File: src/rtl/fifo_pkg.sv
// Shared FIFO definitions: default geometry, pointer type and Gray conversions.
// The read-pointer controller uses the same package.
package fifo_pkg;

    localparam int FIFO_DEPTH     = 8;
    localparam int FIFO_PTR_WIDTH = 3;
    localparam int FIFO_AF_THRESH = 6;

    // Pointer with one extra wrap bit above the address bits
    typedef logic [FIFO_PTR_WIDTH:0] ptr_t;

    function automatic ptr_t bin2gray(input ptr_t b);
        return b ^ (b >> 1);
    endfunction

    // Prefix XOR from the MSB down
    function automatic ptr_t gray2bin(input ptr_t g);
        ptr_t b;
        b[FIFO_PTR_WIDTH] = g[FIFO_PTR_WIDTH];
        for (int i = FIFO_PTR_WIDTH - 1; i >= 0; i--) begin
            b[i] = b[i+1] ^ g[i];
        end
        return b;
    endfunction

endpackage

File: src/rtl/fifo_wptr_ctrl.sv
// Write-side pointer/status controller for the async FIFO (wclk domain).
// Advances the binary write pointer and publishes a registered Gray pointer.
// From the synchronised Gray read pointer it derives full, almost_full,
// the fill level and a sticky overflow flag. All status is registered from
// next-state values, so full asserts on the edge that accepts the last slot.
module fifo_wptr_ctrl
    import fifo_pkg::*;
#(
    parameter int DEPTH     = FIFO_DEPTH,
    parameter int PTR_WIDTH = FIFO_PTR_WIDTH,
    parameter int AF_THRESH = FIFO_AF_THRESH
) (
    input  logic               wclk,
    input  logic               wrst_n,
    input  logic               w_en,
    input  logic               overflow_clr,
    input  logic [PTR_WIDTH:0] g_rptr_sync,
    output logic [PTR_WIDTH:0] b_wptr,
    output logic [PTR_WIDTH:0] g_wptr,
    output logic               full,
    output logic               almost_full,
    output logic [PTR_WIDTH:0] wr_level,
    output logic               overflow
);

    localparam logic [PTR_WIDTH:0] L_AF = (PTR_WIDTH + 1)'(AF_THRESH);

    // Geometry sanity: the full rule needs Depth == 2**Ptr_Width and >= 2 address bits
    if (DEPTH != (1 << PTR_WIDTH) || PTR_WIDTH < 2 || AF_THRESH < 1 || AF_THRESH > DEPTH) begin : g_bad_cfg
        $error("fifo_wptr_ctrl: illegal DEPTH/PTR_WIDTH/AF_THRESH");
    end

    logic [PTR_WIDTH:0] r_bwptr;
    logic [PTR_WIDTH:0] r_gwptr;
    logic               r_full;
    logic               r_afull;
    logic [PTR_WIDTH:0] r_level;
    logic               r_ovf;

    logic               w_wr_acc;
    logic [PTR_WIDTH:0] w_bwptr_next;
    logic [PTR_WIDTH:0] w_gwptr_next;
    logic [PTR_WIDTH:0] w_rbin;
    logic [PTR_WIDTH:0] w_level_next;
    logic [PTR_WIDTH:0] w_rptr_full_cmp;
    logic               w_full_next;

    assign w_wr_acc     = w_en && !r_full;
    assign w_bwptr_next = r_bwptr + {{PTR_WIDTH{1'b0}}, w_wr_acc};
    assign w_gwptr_next = w_bwptr_next ^ (w_bwptr_next >> 1);

    // Full when the write pointer is exactly one lap ahead: top two Gray bits inverted
    assign w_rptr_full_cmp = {~g_rptr_sync[PTR_WIDTH:PTR_WIDTH-1], g_rptr_sync[PTR_WIDTH-2:0]};
    assign w_full_next     = (w_gwptr_next == w_rptr_full_cmp);

    // Gray-to-binary of the synchronised read pointer, prefix XOR from the MSB
    always_comb begin
        w_rbin = '0;
        w_rbin[PTR_WIDTH] = g_rptr_sync[PTR_WIDTH];
        for (int i = PTR_WIDTH - 1; i >= 0; i--) begin
            w_rbin[i] = w_rbin[i+1] ^ g_rptr_sync[i];
        end
    end

    // Modulo subtraction stays in 0..DEPTH because pointers are at most one lap apart
    assign w_level_next = w_bwptr_next - w_rbin;

    // Pointer and status registers, all loaded from next-state values
    always_ff @(posedge wclk or negedge wrst_n) begin
        if (!wrst_n) begin
            r_bwptr <= '0;
            r_gwptr <= '0;
            r_full  <= 1'b0;
            r_afull <= 1'b0;
            r_level <= '0;
        end else begin
            r_bwptr <= w_bwptr_next;
            r_gwptr <= w_gwptr_next;
            r_full  <= w_full_next;
            r_afull <= (w_level_next >= L_AF);
            r_level <= w_level_next;
        end
    end

    // Sticky overflow: a write attempt while full beats a same-cycle clear
    always_ff @(posedge wclk or negedge wrst_n) begin
        if (!wrst_n) begin
            r_ovf <= 1'b0;
        end else if (w_en && r_full) begin
            r_ovf <= 1'b1;
        end else if (overflow_clr) begin
            r_ovf <= 1'b0;
        end
    end

    assign b_wptr      = r_bwptr;
    assign g_wptr      = r_gwptr;
    assign full        = r_full;
    assign almost_full = r_afull;
    assign wr_level    = r_level;
    assign overflow    = r_ovf;

endmodule

File: config.mk
export PLATFORM = asap7
export DESIGN_NAME = fifo_wptr_ctrl
export DESIGN_NICKNAME = d
export VERILOG_FILES = /design/src/rtl/fifo_pkg.sv /design/src/rtl/fifo_wptr_ctrl.sv
export SDC_FILE = /design/constraint.sdc
export NUM_CORES = 1
export LEC_CHECK = 0
export BUFFER_PORTS_ARGS = -buffer_cell BUFx2_ASAP7_75t_R
export CAP_MARGIN = 20
export CORE_MARGIN = 1.2
export CORE_UTILIZATION = 35
export CORNER = TC
export CTS_CLUSTER_DIAMETER = 10
export DETAILED_ROUTE_END_ITERATION = 16
export GPL_ROUTABILITY_DRIVEN = 0
export HOLD_SLACK_MARGIN = 2.0
export PLACE_DENSITY = 0.63
export SETUP_SLACK_MARGIN = 15.0
export SKIP_CTS_REPAIR_TIMING = 1
export SLEW_MARGIN = 20
export SYNTH_ARGS = -nofsm -noshare
export SYNTH_HDL_FRONTEND = slang
export SYNTH_SLANG_ARGS = --single-unit
File: constraint.sdc
# times in ps, capacitances in fF
create_clock -name wclk -period 320 [get_ports wclk]
set_input_delay 48 -clock wclk [delete_from_list [all_inputs] [get_ports wclk]]
set_output_delay 48 -clock wclk [all_outputs]
set_load 10 [all_outputs]
Word-level counts from Yosys, hierarchy flattened. Cells that the tools add are included.

Add/subtract/negate cells: 2. $lt $le $gt $ge: 1. Equal/unequal tests: 1. Muxes and demuxes: 2. Bitwise operators: 5. Reductions and logical operators: 4.

Operator list (count): $add 4x1->4 (1); $eq 4x4->1 (1); $ge 4x3->1 const B (1); $sub 4x4->4 (1); $xor 4x3->4 (1); $xor 1x1->1 (3); $logic_and 1x1->1 (2); $mux 1 (2); $not 2->2 (1); $reduce_bool 2->1 (1); $logic_not 1->1 (1).

Flip-flop bits (word level): 15. Input port bits: 8. Output and inout bits: 15.

Logic depth before layout (Yosys ltp). Gate-level depths: netlist (run 1).

Depth in word-level cells: 5. Depth in mapped cells: 8. Depth with buffers taken out: 8.

Worst setup path after synthesis (run 1). OpenSTA, ideal clock, no wires.

Path kind: input -> register. Start: input port g_rptr_sync[3]. End: register r_afull (netlist: almost_full). Library setup time: 18.7 ps. Data arrival time: 292.7 ps. Data required time: 301.3 ps. Slack: 8.5 ps. Stages: 8. Cell sequence: XOR2x2 > XNOR2x2 > XNOR2x2 > OR2x2 > FAx1 > XNOR2x2 > XNOR2x2 > AO21x2.

Cells in the longest elaborated chain, start to end: 5.

RTL lines: from (decl) (line fifo_wptr_ctrl.sv:17) `input logic [PTR_WIDTH:0] g_rptr_sync,`; $xor 1x1->1 (*) (line fifo_wptr_ctrl.sv:61) `w_rbin[i] = w_rbin[i+1] ^ g_rptr_sync[i];`; $xor 1x1->1 (2 in a row) (line fifo_wptr_ctrl.sv:61); $sub 4x4->4 (*) (line fifo_wptr_ctrl.sv:66) `assign w_level_next = w_bwptr_next - w_rbin;`; named net w_level_next[2] (line fifo_wptr_ctrl.sv:44) `logic [PTR_WIDTH:0] w_level_next;`; $ge 4x3->1 (*) (line fifo_wptr_ctrl.sv:80) `r_afull <= (w_level_next >= L_AF);`; to (signal assigned) (line fifo_wptr_ctrl.sv:80); to (decl) (line fifo_wptr_ctrl.sv:36) `logic r_afull;`.

Mark *: on every way through the listed nets, which the timed path passes. The rest lies on a longest branch. A chain may end at the register's enable or synchronous reset.

Worst setup path after layout (run 1).
Start: register r_full (netlist: full). End: register r_afull (netlist: almost_full).

Cells in the longest elaborated chain, start to end: 5.

RTL lines: from (decl) (line fifo_wptr_ctrl.sv:35) `logic r_full;`; from (signal assigned) (line fifo_wptr_ctrl.sv:79) `r_full <= w_full_next;`; $logic_not 1->1 (line fifo_wptr_ctrl.sv:48) `assign w_wr_acc = w_en && !r_full;`; $logic_and 1x1->1 (line fifo_wptr_ctrl.sv:48); $add 4x1->4 (line fifo_wptr_ctrl.sv:49) `assign w_bwptr_next = r_bwptr + {{PTR_WIDTH{1'b0}}, w_wr_acc};`; named net w_bwptr_next[0] (line fifo_wptr_ctrl.sv:41) `logic [PTR_WIDTH:0] w_bwptr_next;`; $sub 4x4->4 (line fifo_wptr_ctrl.sv:66); named net w_level_next[2] (line fifo_wptr_ctrl.sv:44); $ge 4x3->1 (line fifo_wptr_ctrl.sv:80).

The timed path passes the listed nets, and every way through them passes these cells.

==> impl_metrics.ini, run 1 <==
[grt]
grt_pass1_vias = 770
track_usage_pct = 3.712
overflow = 0
grt_max_degree = 15
grt_pass1_wl_um = 315

[worst_setup_path]
max_stage_delay_ps = 77
worst_ep_required_time_ps = 345
crit_family = XOR/XNOR gates
cpMostUsedCell = XNOR2x2
crit_path_cell_trace = NAND2x2, XNOR2x2, INVx2, OR2x2, FAx1, XNOR2x2, XNOR2x2, AO21x2
critPathArrivalTime_ps = 327
critPathKind = flop to flop
cp-end-kind = flop
worst_setup_path_start_kind = flop
worst-path-max-fanout = 4
crit_path_top_delay_cell = DFFASRHQNx1
crit_buf_inv = 1

[timing]
slew_viol_final = 0
hold_viol = 0
fmax_ghz = 3.320
whs_ps = 4.909
relSlewSlack_pct = 80.89
tightest_slew_ps = 61.15
final-setup-viol-count = 0
skew_ps = 2.618
finalCritPeriodShare_pct = 94.12
period_minus_slack_ps = 301.2
grt_setup_unrepaired = yes
setup_ws_ps = 18.82

[synth]
ys_seq_area_share_pct = 46.02
synth_most_common_cell = INVx1
syn_area_sq_um = 11.53
synthCells = 76
avgSynthCellArea_sq_um = 0.1518
synth-seq-cells = 14
synth_area_leaders = DFFASRHQNx1 (46%), XNOR2x2 (17%), INVx1 (7.6%)
netlist.area_leader.share_pct = 46.02
synth_area_leader_cell = DFFASRHQNx1
netlist_top_cells_count = INVx1 (20), DFFASRHQNx1 (14), XNOR2x2 (12), NOR2x1 (5), OA21x2 (4)
synthDistinctLibCells = 22
ys_warn_count = 1
synth-main-ff-cell = DFFASRHQNx1
synthArstFlopShare_pct = 100.0

[drt]
wl_m2_um = 56
post_drt_wl_per_cell_um = 1.176
vias = 753
drc = 0
wl_m3_um = 100
wirelength_um = 187
initialDrtViolationCount = 8
drt-vias-per-instance = 4.736
dr.pass1.iters = 2
route.m4.wl_um = 15
ant_nets = 0

[cts]
h-tree-depth = 1
cts_root_buffer = BUFx2
clk_latency_ps = 42
cts.sinks = 14
ctsLongestPathBuffers = 2
cts_made_buffers = 3
cts_tree = built
cts.clk_slew.worst_paths_ps = 23

[layout]
nets = 130
fillers = 175
final_core_utilization_pct = 50.81
multi_input_area_sq_um = 5.176
diodes = 0
area_delta_synth_final_pct = 34.89
layout-drive-gt1-share_pct = 51.26
seq_area_sq_um = 5.307

[min_path]
hold_class = input pin to async pin

[power_and_ir_drop]
irDropWorstVdd_mv = 12.54
fin_total_pwr_mw = 0.4734
power_density_nw_per_um2 = 30430
p_leak_nw = 9.373

[job]
maxCapViolations = 0

[floorplanning]
core_sq_um = 30.62
io_pins = 23
start_util_pct = 37.67
die_area_sq_um = 66.26
fp.dieH_um = 8.140
dieWidth_um = 8.140
rows = 20

[placed_design]
io_buffer_count = 22
place_worst_setup_slack_ps = -8.269
dp_hpwl_um = 165.4

[run_status]
status = finished, final reports clean
## where the power goes
part	leakage, nW	switching (mW)	internal, mW
registers	2.47	0.0171	0.0965
clock network	0.205	0.0153	0.00972
logic	6.70	0.200	0.135
total	9.37	0.232	0.241
## layer usage
layer / vias to the layer above / GRT usage, % / part of all wire [%]
M7: - / 0 / 0
M6: 0 / 0 / 0
M5: 0 / 2.436 / 8.6
M4: 16 / 1.708 / 8.0
M3: 33 / 7.965 / 53
M2: 409 / 6.074 / 30
M1: 295 / - / -
## metrics by stage
stage	instance area (sq um)	TNS [ps]	cells
after floorplan	12.10	0	89
after detailed placement	15.15	-8.269	154
final	15.56	0	159
after global placement	15.15	-3.615	154
after global routing	15.56	0	159
after CTS	15.37	0	157
## cell families after synthesis
kind of cell | after synthesis | share of synthesized area [%]
XOR/XNOR | 15 | 21.11
AND/OR/NAND/NOR | 12 | 9.861
adder cells (fa/ha/maj) | 1 | 1.770
flip-flops | 14 | 46.02
other | 1 | 0.3793
AO/OA/AOI/OAI | 11 | 12.14
buffers and inverters | 22 | 8.723
## final timing paths
path                                           from                    end  slack (ps)  depth (start not counted)
max in group asynchronous                    wrst_n    g_wptr[2]$_DFF_PN0_         295                          1
worst max register to register       full$_DFF_PN0_  almost_full$_DFF_PN0_          19                          8
worst min register to register  b_wptr[3]$_DFF_PN0_    b_wptr[3]$_DFF_PN0_          65                          1
min in group wclk                      overflow_clr   overflow$_DFFE_PN0P_          29                          3
worst min-delay path                         wrst_n  wr_level[0]$_DFF_PN0_           5                          1
worst max-delay path                 full$_DFF_PN0_  almost_full$_DFF_PN0_          19                          8
## cells in the final DEF (no fill, tap or decap)
| master | count |
|---|---|
| OA31x2 | 1 |
| AO22x1 | 1 |
| OR2x2 | 3 |
| AND2x2 | 1 |
| AND4x2 | 1 |
| DFFASRHQNx1 | 14 |
| NOR2x1 | 5 |
| FAx1 | 1 |
| OA21x2 | 4 |
| NAND2x2 | 1 |
| OR3x1 | 1 |
| AO221x2 | 1 |
| INVx2 | 2 |
| INVx1 | 19 |
| AO221x1 | 1 |
| XNOR2x2 | 12 |
| AO21x2 | 1 |
| BUFx2 | 25 |
| XNOR2x1 | 2 |
| BUFx3 | 6 |
| XOR2x2 | 1 |
| TIEHIx1 | 14 |
| OA211x2 | 2 |
## final cells by class
cell class / count / area share, %
Timing Repair Buffer: 28 / 13.68
Clock buffer: 3 / 1.406
Tap cell: 40 / 7.498
Inverter: 21 / 6.092
Tie cell: 14 / 3.936
Multi-Input combinational cell: 39 / 33.27
Sequential cell: 14 / 34.11
## sequential cells by signal (all words and copies together), names as in the netlist
signal / cells
wr_level: 4
overflow: 1
almost_full: 1
b_wptr: 4
full: 1
g_wptr: 3
## worst register-to-register path, stage delays in order (launching register included)
cell,delay [ps]
DFFASRHQNx1,77
NAND2x2,27
XNOR2x2,29
INVx2,12
OR2x2,26
FAx1,23
XNOR2x2,41
XNOR2x2,29
AO21x2,20
(Power assumes the default switching activity.)
==> inputs of run 2 (changes only) <==
==> constraint.sdc (replaced) <==
# times in ps, capacitances in fF
create_clock -name wclk -period 320 [get_ports wclk]
set_input_delay 32 -clock wclk [delete_from_list [all_inputs] [get_ports wclk]]
set_output_delay 32 -clock wclk [all_outputs]
set_load 10 [all_outputs]
==> run 2 against run 1 <==
Net effect:
- global-route usage increased by 0.085 points
- routed wire length down 1.1%
- power fell by 1.3%
- critical path type unchanged
- largest power group unchanged
- via count is 7.6% lower
==> impl_metrics.ini, run 2 (same netlist as run 1, synthesis figures left out) <==
[timing]
finalCritPeriodShare_pct = 94.75
fmax_ghz = 3.298
final-setup-viol-count = 0
tns_ps = 0
grt_setup_unrepaired = yes
whs_ps = 4.907
period_minus_slack_ps = 303.2
skew_ps = 2.555
relSlewSlack_pct = 80.97
slew_viol_final = 0
hold_viol = 0
tightest_slew_ps = 60.89

[floorplanning]
fp.dieH_um = 8.140
core_sq_um = 30.62
io_pins = 23
rows = 20
dieWidth_um = 8.140
start_util_pct = 37.67
die_area_sq_um = 66.26

[grt]
overflow = 0
grt_pass1_wl_um = 320
track_usage_pct = 3.798
grt_max_degree = 15
grt_pass1_vias = 753

[worst_setup_path]
critPathKind = flop to flop
reg2reg_setup_slack_ps = 17
critPathArrivalTime_ps = 329
worst_ep_required_time_ps = 346
worst-path-max-fanout = 5
worst_setup_path_start_kind = flop
cp-end-kind = flop

[power_and_ir_drop]
power_density_nw_per_um2 = 30390
p_leak_nw = 9.134
fin_total_pwr_mw = 0.4670
irDropWorstVdd_mv = 11.56

[layout]
nets = 128
area_delta_synth_final_pct = 33.25
mostFrequentLayoutCells = BUFx2 (26), INVx1 (19), DFFASRHQNx1 (14), TIEHIx1 (14), XNOR2x2 (12)
final_common_cell = BUFx2
layout-drive-gt1-share_pct = 50.43
final_core_utilization_pct = 50.19
diodes = 0

[drt]
ant_nets = 0
wirelength_um = 185
dr.pass1.iters = 3
post_drt_wl_per_cell_um = 1.178
drt-vias-per-instance = 4.433
vias = 696
drc = 0
initialDrtViolationCount = 13

[placed_design]
io_buffer_count = 22
dp_hpwl_um = 164.8

[cts]
h-tree-depth = 1
clk_latency_ps = 41
ctsLongestPathBuffers = 2
cts.clk_slew.worst_paths_ps = 24
cts_tree = built
cts.sinks = 14
cts_root_buffer = BUFx2
cts_made_buffers = 3

[run_status]
status = finished, final reports clean

[min_path]
hold_class = input pin to async pin

[job]
maxCapViolations = 0
-- run 2: cell types whose count changed in the layout (fill, tap and decap cells not counted) --
cell   delta
BUFx2     +1
BUFx3     -3
-- run 2: final cells by class --
type,count,area (sq um)
repair buffers,26,1.939
flip-flops and latches,14,5.307
tie cells,14,0.6124
inverters,21,0.9477
clock buffers,3,0.2187
well taps,40,1.166
fillers,174,15.25
multi-input cells,39,5.176
-- run 2: critical path, stage by stage (launching register included) --
cell and delay, ps:
DFFASRHQNx1 75, NAND2x2 29, XNOR2x2 31, INVx2 11, OR2x2 26, FAx1 23, XNOR2x2 41, XNOR2x2 29
AO21x2 20
-- run 2: power by group --
part	total [mW]	switching (mW)	internal, mW
clock	0.0252	0.0155	0.00973
sequential	0.114	0.0171	0.0964
combinational	0.328	0.198	0.131
-- run 2: worst paths after layout --
path | start | to | cells after the start
worst max-delay path | full$_DFF_PN0_ | almost_full$_DFF_PN0_ | 8
worst min-delay path | wrst_n | wr_level[0]$_DFF_PN0_ | 2
worst max register to register | full$_DFF_PN0_ | almost_full$_DFF_PN0_ | 8
worst min register to register | b_wptr[3]$_DFF_PN0_ | b_wptr[3]$_DFF_PN0_ | 1
max in group asynchronous | wrst_n | g_wptr[2]$_DFF_PN0_ | 2
min in group wclk | overflow_clr | overflow$_DFFE_PN0P_ | 3
-- run 2: metal layers --
layer,routed length (um),GRT usage (%)
M2,61,6.461
M3,93,8.058
M4,12,1.403
M5,18,2.686
M6,0,0
M7,0,0
-- run 2: through the flow --
step           cell area (sq um)  setup WS [ps]  instances
2_1_floorplan              12.10          24.54         89
3_3_place_gp               14.97          9.570        152
3_5_place_dp               14.97          6.260        152
4_1_cts                    15.19          4.916        155
5_1_grt                    15.37          5.941        157
6_report                   15.37          16.81        157
==> inputs of run 3 (changes only) <==
--- a/config.mk
+++ b/config.mk
@@ -15,6 +15,7 @@
 export GPL_ROUTABILITY_DRIVEN = 0
 export HOLD_SLACK_MARGIN = 2.0
 export PLACE_DENSITY = 0.63
+export REMOVE_ABC_BUFFERS = 1
 export SETUP_SLACK_MARGIN = 15.0
 export SKIP_CTS_REPAIR_TIMING = 1
 export SLEW_MARGIN = 20
==> run 3 against run 2 <==
Net effect:
- clock power hardly changed
- power is 2.7% higher
- global-route usage is essentially flat
- final cell count increased by 1.9%
- count of clock-buffer cells in the layout is the same
- sequential cell count unchanged
- combinational power grew 4%
- maximum frequency fell by 1.7%
- hold slack lost 0.71 ps
- routed wire length rose by 7.0%
==> impl_metrics.ini, run 3 (same netlist as run 1, synthesis figures left out) <==
[run_status]
status = finished, final reports clean

[grt]
grt_max_degree = 15
grt_pass1_vias = 753
use_m4_pct = 0.7932
overflow = 0
track_usage_pct = 3.768
grt_pass1_wl_um = 315
m3_usage_pct = 8.058
busiest_layer = M3
use_m2_pct = 6.645

[layout]
seq_area_sq_um = 5.307
fillers = 173
area_delta_synth_final_pct = 35.52
final_common_cell = BUFx2
diodes = 0
nets = 131
layout-drive-gt1-share_pct = 51.67
multi_input_area_sq_um = 5.176
mostFrequentLayoutCells = BUFx2 (26), INVx1 (19), DFFASRHQNx1 (14), TIEHIx1 (14), XNOR2x2 (12)

[min_path]
hold_class = input pin to async pin

[cts]
cts_made_buffers = 3
h-tree-depth = 1
cts_root_buffer = BUFx2
ctsLongestPathBuffers = 2
clk_latency_ps = 42
cts_tree = built
cts.clk_slew.worst_paths_ps = 24
cts.sinks = 14

[floorplanning]
io_pins = 23
rows = 20
fp.dieH_um = 8.140
start_util_pct = 37.67
die_area_sq_um = 66.26
core_sq_um = 30.62
dieWidth_um = 8.140

[power_and_ir_drop]
power_density_nw_per_um2 = 30700
combPwrFrac_pct = 71.1
p_switching_mw = 0.2344
p_leak_nw = 9.442
p_seq_share_pct = 23.7
swShare_pct = 48.84
p_int_mw = 0.2455
irDropWorstVdd_mv = 13.36
p_clk_share_pct = 5.2

[worst_setup_path]
critPathKind = flop to flop
worst-path-max-fanout = 5
worst_ep_required_time_ps = 345
worst_setup_path_start_kind = flop
critPathArrivalTime_ps = 333
cp-end-kind = flop

[timing]
relSlewSlack_pct = 80.96
period_minus_slack_ps = 308.4
final-setup-viol-count = 0
hold_viol = 0
skew_ps = 3.125
slew_viol_final = 0
whs_ps = 4.195
grt_setup_unrepaired = yes
finalCritPeriodShare_pct = 96.36
fmax_ghz = 3.243
tightest_slew_ps = 60.94
tns_ps = 0

[drt]
post_drt_wl_per_cell_um = 1.238
wirelength_um = 198
initialDrtViolationCount = 18
drc = 0
vias = 732
drt-vias-per-instance = 4.575
ant_nets = 0
dr.pass1.iters = 2

[placed_design]
dp_hpwl_um = 164.9
io_buffer_count = 22

[job]
maxCapViolations = 0
run 3: cell types whose count changed in the layout (fill, tap and decap cells not counted), sizes merged:
cell	delta
BUF	+3
run 3: area by class of cell:
| class | instances | area share (%) |
|---|---|---|
| sequential | 14 | 33.96 |
| multi-input combinational | 39 | 33.12 |
| timing repair buffer | 29 | 14.09 |
| tap | 40 | 7.463 |
| inverter | 21 | 6.063 |
| tie | 14 | 3.918 |
| clock buffer | 3 | 1.399 |
run 3: worst max-delay path, cell delays in order, from the launching register on:
cell	delay, ps
DFFASRHQNx1	74
NAND2x2	19
BUFx3	23
BUFx3	18
NOR2x1	16
NOR2x1	22
FAx1	29
XNOR2x2	41
XNOR2x2	29
AO21x2	20
run 3: power groups by stage:
| stage | Combinational (mW) | Sequential, mW | Clock, mW |
|---|---|---|---|
| 2_1_floorplan | 0.278 | 0.114 | 0 |
| 3_3_place_gp | 0.327 | 0.115 | 0 |
| 3_5_place_dp | 0.328 | 0.116 | 0 |
| 4_1_cts | 0.329 | 0.114 | 0.0258 |
| 5_1_grt | 0.355 | 0.115 | 0.0276 |
| 6_report | 0.341 | 0.113 | 0.0252 |
run 3: worst paths after layout:
check	cells past startpoint	startpoint	slack [ps]	endpoint
hold reg to reg	1	b_wptr[3]$_DFF_PN0_	64	b_wptr[3]$_DFF_PN0_
setup / recovery	9	full$_DFF_PN0_	12	almost_full$_DFF_PN0_
max in group asynchronous	2	wrst_n	295	b_wptr[3]$_DFF_PN0_
setup reg to reg	9	full$_DFF_PN0_	12	almost_full$_DFF_PN0_
min in group wclk	2	w_en	13	overflow$_DFFE_PN0P_
hold / removal	2	wrst_n	4	wr_level[0]$_DFF_PN0_
run 3: layer usage:
metal / wire length, um / vias up
M3: 104 / 35
M5: 16 / 0
M2: 66 / 383
M7: 0 / -
M1: - / 296
M6: 0 / 0
M4: 11 / 18
run 3: metrics by stage:
stage	cells	cell area (sq um)	setup slack, ps	power [mW]	utilization (%)
after CTS	155	15.19	6.334	0.4685	49.62
after detailed placement	152	14.97	6.480	0.4442	48.90
final	160	15.63	11.65	0.4798	51.05
after global routing	160	15.63	3.293	0.4982	51.05
after floorplan	88	12.03	17.66	0.3919	-
after global placement	152	14.97	9.553	0.4421	48.90
